$ cat src/rtl/mc_ctrl_pkg.sv
// mc_ctrl_pkg: state, opcode and datapath-select encodings for the IITB-RISC multicycle controller
package mc_ctrl_pkg;
  localparam int CNT_W = 3;
  localparam int ST_W = 5;
  typedef enum logic [ST_W-1:0] {
    S_IF0, S_IF1, S_IF2, S_IF3, S_EX, S_WB, S_MEM, S_BR0,
    S_BR1, S_J0, S_J1, S_J2, S_J3, S_MA, S_MX, S_MW
  } state_t;
  localparam logic [3:0] OP_ADD = 4'h0, OP_ADI = 4'h1, OP_NDU = 4'h2, OP_LHI = 4'h3;
  localparam logic [3:0] OP_LW = 4'h4, OP_SW = 4'h5, OP_LM = 4'h6, OP_SM = 4'h7;
  localparam logic [3:0] OP_JAL = 4'h8, OP_JLR = 4'h9, OP_BEQ = 4'hC;
  localparam logic [2:0] B_ZERO = 3'd0, B_ONE = 3'd1, B_RB = 3'd2, B_IMM6 = 3'd3, B_CNT = 3'd4;
  localparam logic [2:0] A_ZERO = 3'd0, A_ONE = 3'd1, A_SHL7 = 3'd2, A_IMM6 = 3'd3;
  localparam logic [2:0] A_IMM9 = 3'd4, A_RA = 3'd5, A_TMPA = 3'd6;
  localparam logic [1:0] WEN_OFF = 2'd0, WEN_ON = 2'd1, WEN_CZ = 2'd2, WEN_MASK = 2'd3;
  localparam logic [2:0] WA_IR119 = 3'd0, WA_IR53 = 3'd1, WA_CNT = 3'd2, WA_R7 = 3'd3, WA_IR86 = 3'd4;
  localparam logic [1:0] RD_IR86 = 2'd0, RD_CNT = 2'd1, RD_R7 = 2'd2;
  localparam logic DIN_MEM = 1'b0, DIN_T1 = 1'b1;
  localparam logic [1:0] MW_OFF = 2'd0, MW_ON = 2'd1, MW_MASK = 2'd2;
  localparam logic MD_A = 1'b0, MD_B = 1'b1;
  typedef struct packed {
    logic [2:0] alu_b;
    logic [2:0] alu_a;
    logic [1:0] rf_wen;
    logic [2:0] rf_wadd;
    logic [1:0] rf_read2;
    logic rf_din;
    logic [1:0] mem_wr;
    logic mem_din;
    logic cz_en;
    logic alu_op;
    logic w_ir;
    logic w_atmp;
    logic t1_write;
    logic [CNT_W-1:0] cnt;
  } ctrl_t;
  function automatic logic is_alu(input logic [3:0] op);
    return op inside {OP_ADD, OP_ADI, OP_NDU, OP_LHI};
  endfunction
  function automatic logic is_mem(input logic [3:0] op);
    return op inside {OP_LW, OP_SW};
  endfunction
endpackage

$ cat src/rtl/mc_ctrl_decode.sv
// mc_ctrl_decode: combinational control word from state, opcode and LM/SM counter
module mc_ctrl_decode
  import mc_ctrl_pkg::*;
(
  input  state_t           i_state,
  input  logic [3:0]       i_op,
  input  logic [CNT_W-1:0] i_cnt,
  output ctrl_t            o_ctrl
);
  logic w_lm;
  assign w_lm = (i_op == OP_LM);
  always_comb begin
    o_ctrl = '0;
    o_ctrl.cnt = i_cnt;
    case (i_state)
      S_IF0, S_J0: begin
        o_ctrl.rf_read2 = RD_R7;
        o_ctrl.alu_b = B_RB;
        o_ctrl.t1_write = 1'b1;
      end
      S_IF1: o_ctrl.w_ir = 1'b1;
      S_IF2: begin
        o_ctrl.rf_read2 = RD_R7;
        o_ctrl.alu_a = A_ONE;
        o_ctrl.alu_b = B_RB;
        o_ctrl.t1_write = 1'b1;
      end
      S_IF3: begin
        o_ctrl.rf_din = DIN_T1;
        o_ctrl.rf_wadd = WA_R7;
        o_ctrl.rf_wen = WEN_ON;
      end
      S_EX: begin
        o_ctrl.alu_a = (i_op == OP_LHI) ? A_SHL7 : is_mem(i_op) ? A_IMM6 : A_RA;
        o_ctrl.alu_b = (i_op == OP_ADI) ? B_IMM6 : (i_op == OP_LHI) ? B_ZERO : B_RB;
        o_ctrl.cz_en = i_op inside {OP_ADD, OP_NDU, OP_ADI};
        o_ctrl.alu_op = (i_op == OP_NDU);
        o_ctrl.t1_write = 1'b1;
      end
      S_WB: begin
        o_ctrl.rf_din = DIN_T1;
        o_ctrl.rf_wen = (i_op inside {OP_ADD, OP_NDU}) ? WEN_CZ : WEN_ON;
        o_ctrl.rf_wadd = (i_op inside {OP_ADD, OP_NDU}) ? WA_IR53 : (i_op == OP_ADI) ? WA_IR86 : WA_IR119;
      end
      S_MEM: begin
        o_ctrl.rf_wen = (i_op == OP_LW) ? WEN_ON : WEN_OFF;
        o_ctrl.mem_wr = (i_op == OP_SW) ? MW_ON : MW_OFF;
      end
      S_BR0: begin
        o_ctrl.alu_a = A_RA;
        o_ctrl.alu_b = B_RB;
      end
      S_BR1, S_J2: begin
        o_ctrl.rf_read2 = RD_R7;
        o_ctrl.alu_a = (i_state == S_BR1) ? A_IMM6 : A_IMM9;
        o_ctrl.alu_b = B_RB;
        o_ctrl.t1_write = 1'b1;
      end
      S_J1: begin
        o_ctrl.rf_din = DIN_T1;
        o_ctrl.rf_wen = WEN_ON;
      end
      S_J3: begin
        o_ctrl.alu_b = B_RB;
        o_ctrl.t1_write = 1'b1;
      end
      S_MA: o_ctrl.w_atmp = 1'b1;
      S_MX: begin
        o_ctrl.alu_a = A_TMPA;
        o_ctrl.alu_b = B_CNT;
        o_ctrl.t1_write = 1'b1;
      end
      S_MW: begin
        o_ctrl.rf_wadd = w_lm ? WA_CNT : WA_IR119;
        o_ctrl.rf_wen = w_lm ? WEN_MASK : WEN_OFF;
        o_ctrl.rf_read2 = w_lm ? RD_IR86 : RD_CNT;
        o_ctrl.mem_din = w_lm ? MD_A : MD_B;
        o_ctrl.mem_wr = w_lm ? MW_OFF : MW_MASK;
      end
      default: o_ctrl.cnt = i_cnt;
    endcase
  end
endmodule

$ cat src/rtl/mc_controller.sv
// mc_controller: multicycle control FSM sequencing fetch, execute, memory and writeback for IITB-RISC
module mc_controller
  import mc_ctrl_pkg::*;
(
  input  logic             clk,
  input  logic             proc_rst,
  input  logic [15:0]      IRout,
  input  logic             compare,
  output logic [2:0]       Mux1_alu_B,
  output logic [2:0]       Mux2_alu_A,
  output logic [1:0]       Mux3_RF_wen,
  output logic [2:0]       Mux4_RF_wadd,
  output logic [1:0]       Mux5_RF_read2,
  output logic             Mux6_RF_dataIn,
  output logic [1:0]       Mux8_memwrite,
  output logic             Mux9_memDataIn,
  output logic             CZ_en,
  output logic             ALU_op,
  output logic             wIR,
  output logic             wAtmp,
  output logic             T1write,
  output logic [CNT_W-1:0] counter,
  output logic [ST_W-1:0]  fsm_state
);
  state_t r_state, w_state_nxt;
  logic [CNT_W-1:0] r_cnt, w_cnt_nxt;
  logic r_redir;
  logic [3:0] w_op;
  logic w_unused;
  ctrl_t w_ctrl, w_out;
  assign w_op = IRout[15:12];
  assign w_unused = ^IRout[11:0];
  mc_ctrl_decode u_dec (.i_state(r_state), .i_op(w_op), .i_cnt(r_cnt), .o_ctrl(w_ctrl));
  // IF3 entered after a branch/jump only commits the new PC, then refetches
  always_comb begin
    w_state_nxt = S_IF0;
    w_cnt_nxt = r_cnt;
    case (r_state)
      S_IF0: w_state_nxt = S_IF1;
      S_IF1: w_state_nxt = S_IF2;
      S_IF2: w_state_nxt = S_IF3;
      S_IF3: w_state_nxt = r_redir ? S_IF0
                         : (is_alu(w_op) || is_mem(w_op)) ? S_EX
                         : (w_op == OP_BEQ) ? S_BR0
                         : (w_op inside {OP_JAL, OP_JLR}) ? S_J0
                         : (w_op inside {OP_LM, OP_SM}) ? S_MA : S_IF0;
      S_EX: w_state_nxt = is_mem(w_op) ? S_MEM : S_WB;
      S_BR0: w_state_nxt = compare ? S_BR1 : S_IF0;
      S_BR1, S_J2, S_J3: w_state_nxt = S_IF3;
      S_J0: w_state_nxt = S_J1;
      S_J1: w_state_nxt = (w_op == OP_JAL) ? S_J2 : S_J3;
      S_MA: begin
        w_state_nxt = S_MX;
        w_cnt_nxt = '0;
      end
      S_MX: w_state_nxt = S_MW;
      S_MW: begin
        w_state_nxt = (&r_cnt) ? S_IF0 : S_MX;
        w_cnt_nxt = (&r_cnt) ? '0 : r_cnt + CNT_W'(1);
      end
      default: w_state_nxt = S_IF0;
    endcase
  end
  always_ff @(posedge clk) begin
    if (proc_rst) begin
      r_state <= S_IF0;
      r_cnt <= '0;
      r_redir <= 1'b0;
    end else begin
      r_state <= w_state_nxt;
      r_cnt <= w_cnt_nxt;
      r_redir <= r_state inside {S_BR1, S_J2, S_J3};
    end
  end
  assign w_out = proc_rst ? '0 : w_ctrl;
  assign Mux1_alu_B = w_out.alu_b;
  assign Mux2_alu_A = w_out.alu_a;
  assign Mux3_RF_wen = w_out.rf_wen;
  assign Mux4_RF_wadd = w_out.rf_wadd;
  assign Mux5_RF_read2 = w_out.rf_read2;
  assign Mux6_RF_dataIn = w_out.rf_din;
  assign Mux8_memwrite = w_out.mem_wr;
  assign Mux9_memDataIn = w_out.mem_din;
  assign CZ_en = w_out.cz_en;
  assign ALU_op = w_out.alu_op;
  assign wIR = w_out.w_ir;
  assign wAtmp = w_out.w_atmp;
  assign T1write = w_out.t1_write;
  assign counter = w_out.cnt;
  assign fsm_state = proc_rst ? '0 : r_state;
endmodule

$ cat config.mk
export PLATFORM = ihp-sg13g2
export DESIGN_NAME = mc_controller
export DESIGN_NICKNAME = d
export VERILOG_FILES = /design/src/rtl/mc_ctrl_pkg.sv /design/src/rtl/mc_ctrl_decode.sv /design/src/rtl/mc_controller.sv
export SDC_FILE = /design/constraint.sdc
export NUM_CORES = 1
export LEC_CHECK = 0
export BUFFER_PORTS_ARGS = -buffer_cell sg13g2_buf_2
export CAP_MARGIN = 25
export CORE_MARGIN = 24
export CORE_UTILIZATION = 45
export CTS_BUF_LIST = sg13g2_buf_8
export DETAILED_ROUTE_END_ITERATION = 8
export GPL_ROUTABILITY_DRIVEN = 0
export PLACE_DENSITY = 0.73
export SLEW_MARGIN = 40
export SYNTH_ARGS = -nofsm -noshare
export SYNTH_HDL_FRONTEND = slang
export SYNTH_SLANG_ARGS = --single-unit
$ cat constraint.sdc
create_clock -name clk -period 1.04 [get_ports clk]
set_input_delay 0.156 -clock clk [delete_from_list [all_inputs] [get_ports clk]]
set_output_delay 0.156 -clock clk [all_outputs]
set_load 0.05 [all_outputs]
$ cat ihp-sg13g2_excerpts/config.mk
# Some lines of ihp-sg13g2/config.mk
# A value set with ?= is a default, which the design's own settings replace.
export DONT_USE_CELLS += \
sg13g2_lgcp_1 \
sg13g2_sighold \
sg13g2_slgcp_1 \
sg13g2_dfrbp_2
export IO_PLACER_V ?= Metal2
export IO_PLACER_H ?= Metal3
export MIN_ROUTING_LAYER    ?= Metal2
export MAX_ROUTING_LAYER    ?= Metal5
$ cat ihp-sg13g2_excerpts/tech.lef
# Some lines of ihp-sg13g2/lef/sg13g2_tech.lef
LAYER Metal2
  TYPE ROUTING ;
  DIRECTION VERTICAL ;
  PITCH 0.48 ;
  WIDTH 0.20 ;
END Metal2
LAYER Metal3
  TYPE ROUTING ;
  DIRECTION HORIZONTAL ;
  PITCH 0.42 ;
  WIDTH 0.20 ;
END Metal3
LAYER Metal4
  TYPE ROUTING ;
  DIRECTION VERTICAL ;
  PITCH 0.48 ;
  WIDTH 0.20 ;
END Metal4
LAYER Metal5
  TYPE ROUTING ;
  DIRECTION HORIZONTAL ;
  PITCH 0.42 ;
  WIDTH 0.20 ;
END Metal5
# Some lines of ihp-sg13g2/lef/sg13g2_stdcell.lef
SITE CoreSite
  CLASS CORE ;
  SIZE 0.48 BY 3.78 ;
END CoreSite
$ cat ihp-sg13g2_excerpts/setRC.tcl
# Some lines of ihp-sg13g2/setRC.tcl
# kohm/um and pF/um, for estimates until the routed wires are extracted.
set_layer_rc -layer Metal2 -resistance 2.53519E-03 -capacitance 1.69121E-04
set_layer_rc -layer Metal3 -resistance 1.54329E-03 -capacitance 1.82832E-04
set_layer_rc -layer Metal4 -resistance 6.31424E-04 -capacitance 1.66454E-04
set_layer_rc -layer Metal5 -resistance 6.84051E-04 -capacitance 8.57431E-05
set_wire_rc -signal -resistance 2.07259E-03 -capacitance 1.73072E-04
set_wire_rc -clock -resistance 2.48603E-03 -capacitance 1.44812E-04
$ cat ihp-sg13g2_excerpts/cells.lib
/* An excerpt, not the whole library; the values are those that the flow read. Cells: for some kinds
   of gate, the type with the most instances after synthesis of the first run. Some cells of the
   worst setup path after layout of the first run are included. Some of that path's arcs have their
   delay table, in full. The other tables are samples, cut to their first index points. Everything
   else is left out. */
/* ihp-sg13g2/lib/sg13g2_stdcell_typ_1p20V_25C.lib */
library (sg13g2_stdcell_typ_1p20V_25C) {
  delay_model : table_lookup;
  capacitive_load_unit (1,pf);
  leakage_power_unit : "1pW";
  time_unit : "1ns";
  voltage_unit : "1V";
  input_threshold_pct_fall : 50;
  input_threshold_pct_rise : 50;
  nom_temperature : 25;
  nom_voltage : 1.2;
  output_threshold_pct_fall : 50;
  output_threshold_pct_rise : 50;
  slew_lower_threshold_pct_fall : 20;
  slew_lower_threshold_pct_rise : 20;
  slew_upper_threshold_pct_fall : 80;
  slew_upper_threshold_pct_rise : 80;
  operating_conditions (sg13g2_stdcell_typ_1p20V_25C) {
    process : 1;
    temperature : 25;
    voltage : 1.2;
  }
  power_lut_template (POWER_7x7ds1) {
    variable_1 : input_transition_time;
    variable_2 : total_output_net_capacitance;
  }
  lu_table_template (TIMING_DELAY_7x7ds1) {
    variable_1 : input_net_transition;
    variable_2 : total_output_net_capacitance;
  }
  cell (sg13g2_a21oi_1) {
    area : 9.072;
    cell_leakage_power : 114.477;
    pin (Y) {
      direction : "output";
      function : "!((A1*A2)+B1)";
    }
    pin (A1) {
      direction : "input";
      capacitance : 0.00301392;
      rise_capacitance : 0.00298592;
      fall_capacitance : 0.00304192;
    }
    pin (A2) {
      direction : "input";
      capacitance : 0.00304949;
      rise_capacitance : 0.00309582;
      fall_capacitance : 0.00300316;
    }
    pin (B1) {
      direction : "input";
      capacitance : 0.00287829;
      rise_capacitance : 0.0029488;
      fall_capacitance : 0.00280779;
    }
  }
  cell (sg13g2_buf_2) {
    area : 9.072;
    pin (X) {
      direction : "output";
      function : "A";
      timing () {
        related_pin : "A";
        timing_sense : positive_unate;
        timing_type : combinational;
        cell_fall (TIMING_DELAY_7x7ds1) {
          index_1 ("0.0186, 0.0966, 0.174, 0.3294, 0.6408, 1.263, 2.5074");
          index_2 ("0.001, 0.0468, 0.078, 0.1296, 0.216, 0.36, 0.6");
          values ( \
            "0.0610477, 0.122568, 0.157706, 0.215185, 0.311077, 0.470558, 0.736255", \
            "0.0973287, 0.160149, 0.195372, 0.252816, 0.348678, 0.508213, 0.773823", \
            "0.121182, 0.185907, 0.221283, 0.278717, 0.374545, 0.533945, 0.799671", \
            "0.154834, 0.224317, 0.259635, 0.317004, 0.4127, 0.572011, 0.837483", \
            "0.200369, 0.278554, 0.314848, 0.371552, 0.466412, 0.625818, 0.890958", \
            "0.25536, 0.348347, 0.386094, 0.442896, 0.537948, 0.696205, 0.961124", \
            "0.323575, 0.436744, 0.478766, 0.539276, 0.635419, 0.794093, 1.05872" \
          );
        }
      }
    }
    pin (A) {
      direction : "input";
      capacitance : 0.00261926;
      rise_capacitance : 0.002663;
      fall_capacitance : 0.00257552;
    }
  }
  cell (sg13g2_inv_1) {
    area : 5.4432;
    cell_leakage_power : 63.0032;
    pin (Y) {
      direction : "output";
      function : "!(A)";
    }
    pin (A) {
      direction : "input";
      capacitance : 0.00286745;
      rise_capacitance : 0.0029192;
      fall_capacitance : 0.00281571;
    }
  }
  cell (sg13g2_nand2_1) {
    area : 7.2576;
    cell_leakage_power : 81.2456;
    pin (Y) {
      direction : "output";
      function : "!(A*B)";
    }
    pin (A) {
      direction : "input";
      capacitance : 0.00288593;
      rise_capacitance : 0.00292764;
      fall_capacitance : 0.00284422;
    }
    pin (B) {
      direction : "input";
      capacitance : 0.00297812;
      rise_capacitance : 0.00309603;
      fall_capacitance : 0.0028602;
    }
  }
  cell (sg13g2_nand2b_1) {
    area : 9.072;
    pin (Y) {
      direction : "output";
      function : "!(!A_N*B)";
      timing () {
        related_pin : "A_N";
        timing_sense : positive_unate;
        timing_type : combinational;
        cell_fall (TIMING_DELAY_7x7ds1) {
          index_1 ("0.0186, 0.0966, 0.174, 0.3294, 0.6408, 1.263, 2.5074");
          index_2 ("0.001, 0.0234, 0.039, 0.0648, 0.108, 0.18, 0.3");
          values ( \
            "0.0626503, 0.158686, 0.222765, 0.32854, 0.505194, 0.799829, 1.29049", \
            "0.0948581, 0.191487, 0.25572, 0.361616, 0.538731, 0.83314, 1.32399", \
            "0.11484, 0.211766, 0.276001, 0.381948, 0.558875, 0.853438, 1.34449", \
            "0.142651, 0.240671, 0.305152, 0.411212, 0.588038, 0.882696, 1.37386", \
            "0.179495, 0.280579, 0.34457, 0.450354, 0.627321, 0.922105, 1.41301", \
            "0.224471, 0.333789, 0.397423, 0.502937, 0.67897, 0.973889, 1.46451", \
            "0.27708, 0.403655, 0.467955, 0.573956, 0.750569, 1.04411, 1.53455" \
          );
        }
      }
    }
    pin (A_N) {
      direction : "input";
      capacitance : 0.00224218;
      rise_capacitance : 0.0022721;
      fall_capacitance : 0.00221226;
    }
    pin (B) {
      direction : "input";
      capacitance : 0.00302537;
      rise_capacitance : 0.00314371;
      fall_capacitance : 0.00290704;
    }
  }
  cell (sg13g2_nor2_1) {
    area : 7.2576;
    cell_leakage_power : 82.9235;
    pin (Y) {
      direction : "output";
      function : "!(A+B)";
      internal_power () {
        related_pin : "B";
        rise_power (POWER_7x7ds1) {
          index_1 ("0.0186, 0.0966, 0.174");
          index_2 ("0.001, 0.0234, 0.039");
          values ( \
            "0.00214703, 0.00254861, 0.00255102", \
            "0.00206685, 0.00230515, 0.00233929", \
            "0.00221496, 0.00228389, 0.00230219" \
          );
        }
      }
    }
    pin (A) {
      direction : "input";
      capacitance : 0.00304068;
      rise_capacitance : 0.00301218;
      fall_capacitance : 0.00306918;
    }
    pin (B) {
      direction : "input";
      capacitance : 0.00291906;
      rise_capacitance : 0.00299277;
      fall_capacitance : 0.00284534;
    }
  }
  cell (sg13g2_o21ai_1) {
    area : 9.072;
    cell_leakage_power : 126.64;
    pin (Y) {
      direction : "output";
      function : "!((A1+A2)*B1)";
      timing () {
        related_pin : "A1";
        timing_sense : negative_unate;
        timing_type : combinational;
        cell_fall (TIMING_DELAY_7x7ds1) {
          index_1 ("0.0186, 0.0966, 0.174, 0.3294, 0.6408, 1.263, 2.5074");
          index_2 ("0.001, 0.0234, 0.039, 0.0648, 0.108, 0.18, 0.3");
          values ( \
            "0.0463427, 0.141384, 0.206096, 0.312835, 0.491527, 0.788969, 1.28459", \
            "0.0732122, 0.176555, 0.241735, 0.348663, 0.527427, 0.824863, 1.32033", \
            "0.089886, 0.206298, 0.274053, 0.382101, 0.560917, 0.858647, 1.35448", \
            "0.11147, 0.254549, 0.329951, 0.444608, 0.626838, 0.925009, 1.42063", \
            "0.137592, 0.328458, 0.419869, 0.550991, 0.749079, 1.05726, 1.55546", \
            "0.166737, 0.433131, 0.552685, 0.716619, 0.949946, 1.29328, 1.81636", \
            "0.199399, 0.565233, 0.732938, 0.954609, 1.25187, 1.66783, 2.264" \
          );
        }
      }
    }
    pin (A1) {
      direction : "input";
      capacitance : 0.00337155;
      rise_capacitance : 0.00346418;
      fall_capacitance : 0.00327892;
    }
    pin (A2) {
      direction : "input";
      capacitance : 0.0033406;
      rise_capacitance : 0.00352754;
      fall_capacitance : 0.00315366;
    }
    pin (B1) {
      direction : "input";
      capacitance : 0.00320963;
      rise_capacitance : 0.00329962;
      fall_capacitance : 0.00311964;
    }
  }
}
Cells and area after synthesis of the first run, for the excerpt's cell types
{"cell_type": "nor2_1", "count": 24, "total_area_um2": 174.2}
{"cell_type": "a21oi_1", "count": 14, "total_area_um2": 127.0}
{"cell_type": "nand2_1", "count": 14, "total_area_um2": 101.6}
{"cell_type": "o21ai_1", "count": 12, "total_area_um2": 108.9}
{"cell_type": "inv_1", "count": 9, "total_area_um2": 49.0}
{"cell_type": "nand2b_1", "count": 8, "total_area_um2": 72.6}
{"cell_type": "buf_2", "count": 4, "total_area_um2": 36.3}
{"cell_type": "types not in the excerpt (24)", "count": 91, "total_area_um2": 1302.5}
{"cell_type": "total", "count": 176, "total_area_um2": 1972.0}

Cell delays on the worst setup path of the routed design of the first run
Loads are pin plus wire capacitance. Wire resistance can move a delay away from a plain table lookup.
{"block": "layout_path_start", "kind": "register to output", "launch_clk_at_ns": 0.1237}
{"cell_type": "dfrbpq_2", "pins": "CLK to Q", "edge_in_out": "rise to fall", "wire_delay_in_ns": 0.0000, "in_slew_ns": 0.0235, "load_pF": 0.0202, "arc_delay_ns": 0.1952}
{"cell_type": "buf_1", "pins": "A to X", "edge_in_out": "fall to fall", "wire_delay_in_ns": 0.0003, "in_slew_ns": 0.0436, "load_pF": 0.0040, "arc_delay_ns": 0.0705}
{"cell_type": "nand2b_1", "pins": "A_N to Y", "edge_in_out": "fall to fall", "wire_delay_in_ns": 0.0000, "in_slew_ns": 0.0230, "load_pF": 0.0132, "arc_delay_ns": 0.1167}
{"cell_type": "buf_2", "pins": "A to X", "edge_in_out": "fall to fall", "wire_delay_in_ns": 0.0002, "in_slew_ns": 0.0897, "load_pF": 0.0122, "arc_delay_ns": 0.1094}
{"cell_type": "a21oi_2", "pins": "A1 to Y", "edge_in_out": "fall to rise", "wire_delay_in_ns": 0.0002, "in_slew_ns": 0.0328, "load_pF": 0.0133, "arc_delay_ns": 0.0841}
{"cell_type": "o21ai_1", "pins": "A1 to Y", "edge_in_out": "rise to fall", "wire_delay_in_ns": 0.0003, "in_slew_ns": 0.0835, "load_pF": 0.0117, "arc_delay_ns": 0.1171}
{"cell_type": "o21ai_1", "pins": "B1 to Y", "edge_in_out": "fall to rise", "wire_delay_in_ns": 0.0002, "in_slew_ns": 0.0884, "load_pF": 0.0074, "arc_delay_ns": 0.0747}
{"cell_type": "nor2b_2", "pins": "B_N to Y", "edge_in_out": "rise to rise", "wire_delay_in_ns": 0.0001, "in_slew_ns": 0.1114, "load_pF": 0.0193, "arc_delay_ns": 0.1755}
{"cell_type": "buf_8", "pins": "A to X", "edge_in_out": "rise to rise", "wire_delay_in_ns": 0.0006, "in_slew_ns": 0.1062, "load_pF": 0.0597, "arc_delay_ns": 0.1193}
{"block": "layout_path_end", "arrival_time_ns": 1.1898, "t_required_ns": 0.8840, "slack_ns": -0.3058}

==> flow_metrics.tcl, run 1 <==
set metrics [dict create \
    outcome "finished with violations" \
    violations "setup timing" \
    drive_gt1_share_pct 40.8 \
    grt.overflow.total 0 \
    area_growth_pct 88.1 \
    final_cell_mix "buf_1, buf_2, buf_8" \
    initial_core_util_pct 49.6 \
    drc 0 \
    die_h_um 114 \
    final_nets 324 \
    insertion_delay_ns 0.13 \
    htreeDepth 1 \
    synth_cells 176 \
    worst_path_largest_cell_delay_ns 0.20 \
    arrival_ns 1.19 \
    multiInputGateArea_um2 1560 \
    coreArea_um2 3980 \
    grt_max_degree 9 \
    critPathSlowestCell "dfrbpq_2" \
    p_int_w 0.00144 \
    hold_viol 0 \
    setup_viol 29 \
    setup_tns_ns -5.75 \
    ys.flop_type "dfrbpq_1" \
    fin_crit_ns 1.35 \
    cp_common_cell "o21ai_1" \
    wl_um 11400 \
    vias_per_cell 7.26 \
    synth_cell_types 31 \
    hold_class "reg2reg" \
    synth_top_area_share_pct 19.9 \
    switching_share_pct 45.2 \
    wl_metal4_um 2340 \
    critPathCaptureType "output port" \
    groute.usage.overall_pct 9.81 \
    antenna_left 0 \
    p_clk_share_pct 12.0 \
    max_slew_margin_pct 89.9 \
    p_comb_share_pct 67.8 \
    cts_tree "done" \
    cts.path.max_buffers 2 \
    grt_setup_unrepaired "yes" \
    power.switching_w 0.00119 \
    startpoint_type "flip-flop" \
    hpwl_um 5240 \
    yosys_warnings 1 \
    row_count 16 \
    fin_ws_ns -0.306 \
    pwr-share-seq_pct 20.2 \
    mostFrequentLayoutCell "buf_1" \
    cts_made_buffers 3 \
    grt_pass1_vias 1912 \
    ios 49 \
    numClockSinks 8 \
    wirelength_metal2_um 4330 \
    antenna_found_initial 0 \
    worst_pin_slew_ns 0.253 \
    final_core_util_pct 93.3 \
    ys_ff_latch 8 \
    fin_skew_ns 0.00324 \
    syn_area_per_cell_um2 11.2 \
    io_buffer_count 35 \
    wl_per_cell_um 37.5 \
    vias 2207 \
    total_power_w 0.00262 \
    firstDrtPassIters 5 \
    yosysTopAreaCell "dfrbpq_1" \
    drv_slew 0 \
    finalCritPeriodShare_pct 129 \
    seq_area_frac_synth_pct 19.9 \
    worstPathRequired_ns 0.88 \
    wl_metal3_um 4560 \
    path_cells "buf_1, nand2b_1, buf_2, a21oi_2, o21ai_1, o21ai_1, nor2b_2, buf_8" \
    ctsRootBufferMaster "buf_8" \
    synth_area_leaders "dfrbpq_1, nor2_1, a21oi_1" \
    ctsHoldBuffers 0 \
    fmax_ghz 0.743 \
    setup.worst_path.class "reg2out" \
    drv_fanout 0 \
    layout.area.seq_um2 399 \
    r2r_setup_slack_ns -0.27 \
    ir_worst_vdd_uv 6640 \
    clkTransAtPathRegs_ns 0.03 \
    tap_cells 0 \
    cap_violations 0 \
    die_w_um 114 \
    drtIter0Drc 321 \
    pre_cts_slack_ns -0.100 \
    path_max_fanout 5 \
    p_leak_nw 67.8 \
    p_per_area_nw_per_um2 707 \
    grt_pass1_wl_um 13600 \
    diodes 0 \
    fill_cells 88 \
    dieArea_um2 13000 \
    synth_area_um2 1970 \
]
==> through the flow <==
step | instance area [µm²] | hold WS (ns) | std cells
after floorplan | 2190 | 0.302 | 183
after global placement | 2860 | 0.330 | 275
after detailed placement | 2860 | 0.338 | 275
after CTS | 3400 | 0.344 | 292
after global routing | 3710 | 0.434 | 304
final | 3710 | 0.430 | 304
==> power groups by stage <==
| stage | Combinational [W] | Clock, W | Sequential (W) |
|---|---|---|---|
| floorplan | 0.000868 | 0 | 0.000498 |
| global placement | 0.00111 | 0 | 0.000526 |
| detailed placement | 0.00115 | 0 | 0.000529 |
| CTS | 0.00139 | 0.000320 | 0.000536 |
| global route | 0.00183 | 0.000331 | 0.000531 |
| finish | 0.00178 | 0.000316 | 0.000529 |
==> logic make-up after synthesis <==
kind of cell | count (synthesis) | synth area share [%]
muxes | 3 | 2.76
xor gates and xnor gates | 2 | 1.47
and+or+nand+nor | 95 | 42.0
buffers and inverters | 26 | 12.2
other | 2 | 0.736
DFF | 8 | 19.9
AOI/OAI and AO/OA | 40 | 20.9
==> path summary, 6_finish.rpt <==
| check | startpoint | endpoint | cells past startpoint |
|---|---|---|---|
| setup reg to reg | r_state[2] | r_cnt[0] | 9 |
| hold reg to reg | r_cnt[2] | r_cnt[2] | 2 |
| hold / removal | r_cnt[2] | r_cnt[2] | 2 |
| setup / recovery | r_state[3] | Mux2_alu_A[2] | 8 |
==> synth_stat cells, drive strengths merged, types with 2 or more instances <==
library cell	number
nand4	2
or2	3
buf	15
inv	11
nor2b	14
a21o	3
and2	5
a21oi	14
nand2b	8
mux2	3
nand2	14
nor2	26
nor4	9
dfrbpq	8
a221oi	5
o21ai	12
nand3	7
a22oi	6
nor3	6
==> registers in the layout, indices dropped and copies added (netlist names) <==
name and cells:
r_state 4, r_cnt 3, r_redir 1
==> per-layer routing <==
| layer | up-vias | track usage [%] | part of all wire (%) |
|---|---|---|---|
| Metal1 | 860 | - | - |
| Metal2 | 996 | 23.5 | 38 |
| Metal3 | 305 | 14.1 | 40 |
| Metal4 | 46 | 3.16 | 21 |
| Metal5 | - | 0 | 1.4 |
==> critical path, delay by kind of cell, from the launching register on <==
family / cells / cell delay (ns)
flip-flops: 1 / 0.20
AO/OA/AOI/OAI: 3 / 0.27
AND/OR/NAND/NOR: 2 / 0.30
buffers and inverters: 3 / 0.30
==> cell type report <==
| type | count | area share [%] |
|---|---|---|
| timing repair buffer | 132 | 41.5 |
| sequential | 8 | 10.8 |
| clock buffer | 3 | 1.91 |
| inverter | 11 | 1.96 |
| tie | 9 | 1.76 |
| clock inverter | 1 | 0.147 |
| multi-input combinational | 140 | 42.0 |
==> what timing repair did <==
action,CTS,global route
pin swaps,22,25
endpoints found under the setup margin,27,34
resized for setup,61,47
setup buffers,13,14
Power figures use the tool's default switching activity.
==> run 2, diff against run 1 <==
==> constraint.sdc (replaced) <==
create_clock -name clk -period 1.04 [get_ports clk]
set_input_delay 0.156 -clock clk [delete_from_list [all_inputs] [get_ports clk]]
set_output_delay 0.156 -clock clk [all_outputs]
set_load 0.1 [all_outputs]
==> run 2 against run 1 <==
The flow now stops in 3_5_place_dp. Area after synthesis is the same. Synthesized cell count is the same.
==> flow_metrics.tcl, run 2 <==
set metrics [dict create \
    row_count 16 \
    synth_cell_types 31 \
    synth_area_leaders "dfrbpq_1, nor2_1, a21oi_1" \
    initial_core_util_pct 49.6 \
    lastStage "3_5_place_dp" \
    syn_area_per_cell_um2 11.2 \
    die_h_um 114 \
    error "[ERROR DPL-0033] detailed placement checks failed during check placement." \
    ys_ff_latch 8 \
    yosysMostFrequentCell "nor2_1" \
    synth_area_um2 1970 \
    die_w_um 114 \
    ios 49 \
    ys.flop_type "dfrbpq_1" \
    synth_cells 176 \
    outcome "aborted with a tool error" \
    io_buffer_count 35 \
    yosysTopAreaCell "dfrbpq_1" \
    synth_top_area_share_pct 19.9 \
    ys_top_cells_by_count "nor2_1, a21oi_1, nand2_1" \
    hpwl_um 7280 \
    seq_area_frac_synth_pct 19.9 \
    yosys_warnings 1 \
]
[run 2: cell families after synthesis]
logic type / synth area share (%)
AOI/OAI and AO/OA: 20.9
and+or+nand+nor: 42.0
other: 0.736
buffers and inverters: 12.2
muxes: 2.76
DFF: 19.9
xor gates and xnor gates: 1.47
[run 2: metrics by stage]
step,worst slack (ns),hold WS (ns),instance area [µm²],setup TNS (ns)
floorplan,-0.687,0.303,2370,-7.57
global placement,-0.0983,0.332,3850,-0.558
==> run 3, diff against run 2 <==
--- a/config.mk
+++ b/config.mk
@@ -7,12 +7,11 @@
 export LEC_CHECK = 0
 export BUFFER_PORTS_ARGS = -buffer_cell sg13g2_buf_2
 export CAP_MARGIN = 25
-export CORE_MARGIN = 24
-export CORE_UTILIZATION = 45
-export CTS_BUF_LIST = sg13g2_buf_8
+export CORE_AREA = 24 24 115 118
 export DETAILED_ROUTE_END_ITERATION = 8
+export DIE_AREA = 0 0 139 142
 export GPL_ROUTABILITY_DRIVEN = 0
-export PLACE_DENSITY = 0.73
+export PLACE_DENSITY_LB_ADDON = 0.15
 export SLEW_MARGIN = 40
 export SYNTH_ARGS = -nofsm -noshare
 export SYNTH_HDL_FRONTEND = slang
==> run 3 against run 2 <==
The flow now finishes, with violations (setup timing).
==> flow_metrics.tcl, run 3 (synthesis results as in run 1) <==
set metrics [dict create \
    final_cell_mix "buf_1, buf_2, buf_16" \
    dieArea_um2 19700 \
    min_from "r_cnt[2]" \
    p_per_area_nw_per_um2 634 \
    path_cells "buf_1, buf_8, buf_16, nor2b_2, nor2_2, nand2b_1, a21oi_2, buf_16" \
    crit_buf_inv 4 \
    setup.worst_path.class "reg2out" \
    critPathCaptureType "output port" \
    vias 1618 \
    startpoint "r_state[0]" \
    max_slew_margin_pct 90.7 \
    p_leak_nw 291 \
    drc 0 \
    ctsRootBufferMaster "buf_4" \
    grt.overflow.total 0 \
    io_buffer_count 35 \
    initial_core_util_pct 24.0 \
    grt_max_degree 9 \
    fin_skew_ns 0.000372 \
    wirelength_metal2_um 3800 \
    tap_cells 0 \
    grt_pass1_wl_um 10800 \
    antenna_found_initial 0 \
    coreArea_um2 8230 \
    vias_per_cell 5.27 \
    top_register "r_state" \
    hpwl_um 5500 \
    highest_layer "Metal4" \
    wl_metal3_um 2750 \
    critical_path.reg2reg.startpoint "r_state[0]" \
    mostFrequentLayoutCell "buf_1" \
    pre_cts_slack_ns -0.150 \
    antenna_left 0 \
    wl_per_cell_um 22.1 \
    startpoint_type "flip-flop" \
    top_regs "r_state (4), r_cnt (3), r_redir (1)" \
    firstDrtPassIters 4 \
    setup_tns_ns -5.21 \
    fmax_ghz 0.746 \
    arrival_ns 1.18 \
    wl_um 6790 \
    insertion_delay_ns 0.16 \
    area_growth_pct 121 \
    setup_viol 27 \
    htreeDepth 1 \
    numClockSinks 8 \
    worstPathRequired_ns 0.88 \
    drive_gt1_share_pct 42.3 \
    grt_pass1_vias 1703 \
    final_nets 327 \
    outcome "finished with violations" \
    cp_common_cell "buf_16" \
    critical_path.top_delay_family "buffers and inverters" \
    die_w_um 139 \
    cap_violations 0 \
    hold_viol 0 \
    cts.path.max_buffers 2 \
    groute.usage.overall_pct 4.82 \
    critPathSlowestCell "dfrbpq_2" \
    worst_pin_slew_ns 0.234 \
    drv_fanout 0 \
    diodes 0 \
    finalCritPeriodShare_pct 129 \
    path_max_fanout 6 \
    row_count 24 \
    cts_made_buffers 3 \
    fin_crit_ns 1.34 \
    largest_reg_flops 4 \
    worst-r2r-cell-count 10 \
    ios 49 \
    violations "setup timing" \
    drv_slew 0 \
    wl_metal4_um 243 \
    clkTransAtPathRegs_ns 0.04 \
    grt_setup_unrepaired "yes" \
    drtIter0Drc 113 \
    fin_ws_ns -0.300 \
    cp.depth 8 \
    worst_path_largest_cell_delay_ns 0.23 \
    min_path_cells 2 \
    ir_worst_vdd_uv 5560 \
    die_h_um 142 \
    cts_tree "done" \
    r2r_setup_slack_ns -0.22 \
    hold_class "reg2reg" \
]
==> run 3: where the power goes <==
part | internal (W) | total [W] | switching [W]
Combinational | 0.000973 | 0.00204 | 0.00107
Sequential | 0.000481 | 0.000529 | 0.0000484
Clock | 0.000116 | 0.000195 | 0.0000780
==> run 3: metal layers <==
| metal | up-vias | GRT usage [%] |
|---|---|---|
| Metal5 | - | 0 |
| Metal4 | 0 | 0.167 |
| Metal3 | 41 | 7.12 |
| Metal2 | 715 | 12.8 |
| Metal1 | 862 | - |
==> run 3: worst paths after layout <==
kind,end
setup / recovery,Mux6_RF_dataIn
hold / removal,r_cnt[2]
setup reg to reg,r_state[3]
hold reg to reg,r_cnt[2]
==> run 3: tightest hold or removal path, stage by stage, from the launching register on <==
cell      delay, ns
dfrbpq_1       0.21
a21oi_1        0.08
nor2_1         0.03
==> run 3: stage by stage <==
stage / util [%] / total power, W / std cells / instance area, µm² / hold slack, ns
after floorplan: - / 0.00161 / 183 / 2370 / 0.303
after global placement: 47.2 / 0.00230 / 279 / 3890 / 0.348
after detailed placement: 47.2 / 0.00229 / 279 / 3890 / 0.346
after CTS: 51.6 / 0.00260 / 305 / 4250 / 0.359
after global routing: 53.1 / 0.00292 / 307 / 4370 / 0.405
final: 53.1 / 0.00277 / 307 / 4370 / 0.359
==> run 3: final cells by class <==
class                   instances  area, µm²
fillers                       491       3860
repair buffers                135       2180
multi-input cells             140       1580
flip-flops and latches          8        399
inverters                      11       85.3
tie cells                       9       65.3
clock buffers                   4       50.8
==> run 3: what timing repair did <==
action | CTS | global route
endpoints found under the setup margin | 33 | 32
pin swaps | 22 | 22
gates resized for setup | 30 | 25
hold buffers | 0 | 0
setup buffers | 29 | 11
==> run 4, diff against run 3 <==
==> constraint.sdc (replaced) <==
create_clock -name clk -period 1.1 [get_ports clk]
set_input_delay 0.165 -clock clk [delete_from_list [all_inputs] [get_ports clk]]
set_output_delay 0.165 -clock clk [all_outputs]
set_load 0.1 [all_outputs]
==> run 4 against run 3 <==
Clock power down 12%. Setup slack gained 0.095 ns. The flow still finishes with violations (setup timing). Wire length shrank 0.85%. Clock skew up 0.0013 ns. Flip-flop and latch count did not move. Core utilization grew 0.53 points. Design area rose by 1.0%. Worst hold slack barely moved. Non-clock buffer count down 2. Final cell count is 0.65% lower. Sequential share of layout area shrank 0.090 points.
==> flow_metrics.tcl, run 4 (synthesis results as in run 1) <==
set metrics [dict create \
    clkTransAtPathRegs_ns 0.03 \
    groute.usage.overall_pct 4.58 \
    worstPathRequired_ns 0.94 \
    fin_crit_ns 1.30 \
    ios 49 \
    initial_core_util_pct 24.0 \
    drv_fanout 0 \
    startpoint_type "flip-flop" \
    insertion_delay_ns 0.16 \
    cap_violations 0 \
    outcome "finished with violations" \
    drtIter0Drc 127 \
    path_max_fanout 4 \
    finalCritPeriodShare_pct 119 \
    arrival_ns 1.14 \
    htreeDepth 1 \
    hold_class "reg2reg" \
    wl_um 6730 \
    cts.path.max_buffers 2 \
    drc 0 \
    ctsHoldBuffers 0 \
    grt.overflow.total 0 \
    final_cell_mix "buf_1, buf_16, buf_2" \
    violations "setup timing" \
    final_nets 325 \
    dieArea_um2 19700 \
    top_regs "r_state (4), r_cnt (3), r_redir (1)" \
    fin_ws_ns -0.205 \
    row_count 24 \
    fin_skew_ns 0.00164 \
    ir_worst_vdd_uv 6430 \
    total_power_w 0.00262 \
    grt_setup_unrepaired "yes" \
    critPathCaptureType "output port" \
    critPathSlowestCell "dfrbpq_2" \
    drive_gt1_share_pct 42.3 \
    drv_slew 0 \
    wl_per_cell_um 22.1 \
    area_growth_pct 124 \
    cts_tree "done" \
    coreArea_um2 8230 \
    max_slew_margin_pct 90.9 \
    ctsRootBufferMaster "buf_4" \
    p_per_area_nw_per_um2 593 \
    antenna_found_initial 0 \
    grt_max_degree 9 \
    vias 1641 \
    worst_path_largest_cell_delay_ns 0.22 \
    instances_no_fill 305 \
    mostFrequentLayoutCell "buf_1" \
    path_cells "buf_8, nor2_2, and2_1, a22oi_1, o21ai_1, nor2b_2, buf_16" \
    vias_per_cell 5.38 \
    p_leak_nw 293 \
    fmax_ghz 0.766 \
    setup_viol 25 \
    die_w_um 139 \
    die_h_um 142 \
    io_buffer_count 35 \
    tap_cells 0 \
    hpwl_um 5610 \
    hold_viol 0 \
    setup.worst_path.class "reg2out" \
    firstDrtPassIters 4 \
    numClockSinks 8 \
    grt_pass1_vias 1654 \
    top_register "r_state" \
    diodes 0 \
    antenna_left 0 \
    worst_pin_slew_ns 0.228 \
    cts_made_buffers 3 \
    critical_path.top_delay_family "simple AND/OR/NAND/NOR gates" \
    crit_buf_inv 2 \
    dp_cells 275 \
    grt_pass1_wl_um 10300 \
    fill_cells 467 \
    largest_reg_flops 4 \
]
## run 4: cell types whose count changed in the layout (fill, tap and decap cells not counted), sizes merged
cell / change
buf: -2
## run 4: metrics by stage
stage	utilization (%)	area, µm²	hold slack [ns]	setup TNS (ns)	setup WS [ns]
3_5_place_dp	46.6	3830	0.340	-0.440	-0.129
5_1_grt	53.6	4410	0.402	-4.76	-0.279
6_report	53.6	4410	0.360	-3.05	-0.205
4_1_cts	49.9	4110	0.353	-2.77	-0.207
2_1_floorplan	-	2360	0.303	-6.48	-0.636
3_3_place_gp	46.6	3830	0.342	-0.497	-0.0935
## run 4: per-layer routing
metal | wire [µm] | GRT usage, % | vias to the layer above | share of wire (%)
Metal5 | 0 | 0 | - | 0
Metal4 | 131 | 0 | 0 | 1.9
Metal3 | 2930 | 7.07 | 34 | 44
Metal2 | 3670 | 11.9 | 745 | 55
Metal1 | - | - | 862 | -
## run 4: path summary, 6_finish.rpt
kind	startpoint	to	slack (ns)	cells past startpoint
max	r_state[0]	Mux2_alu_A[0]	-0.20	7
min	r_cnt[2]	r_cnt[2]	0.36	2
max reg2reg	r_state[0]	r_state[1]	-0.02	8
min reg2reg	r_cnt[2]	r_cnt[2]	0.36	2
## run 4: worst register-to-register path, stage by stage (launching register included)
cell and delay [ns]:
dfrbpq_2 0.22, buf_1 0.09, buf_8 0.08, nor2b_2 0.09, buf_2 0.08, a22oi_1 0.07, o21ai_1 0.08, a221oi_1 0.17
a21oi_1 0.10
## run 4: power by group
group          internal (W)  switching (W)
logic              0.000943       0.000998
clock network      0.000110      0.0000617
registers          0.000455      0.0000499
total               0.00151        0.00111
## run 4: final cells by class
cell class                      count  area, µm²  share of cell area [%]
Timing Repair Buffer              133       2240                    50.8
Multi-Input combinational cell    140       1570                    35.7
Clock buffer                        4       50.8                    1.15
Tie cell                            9       65.3                    1.48
Inverter                           11       83.5                    1.89
Sequential cell                     8        399                    9.05
## run 4: repair_timing
item,in CTS,in global routing
setup buffers,16,17
endpoints found under the setup margin,25,31
gates resized for setup,27,34
pin swaps,13,25
hold endpoints to repair,0,0
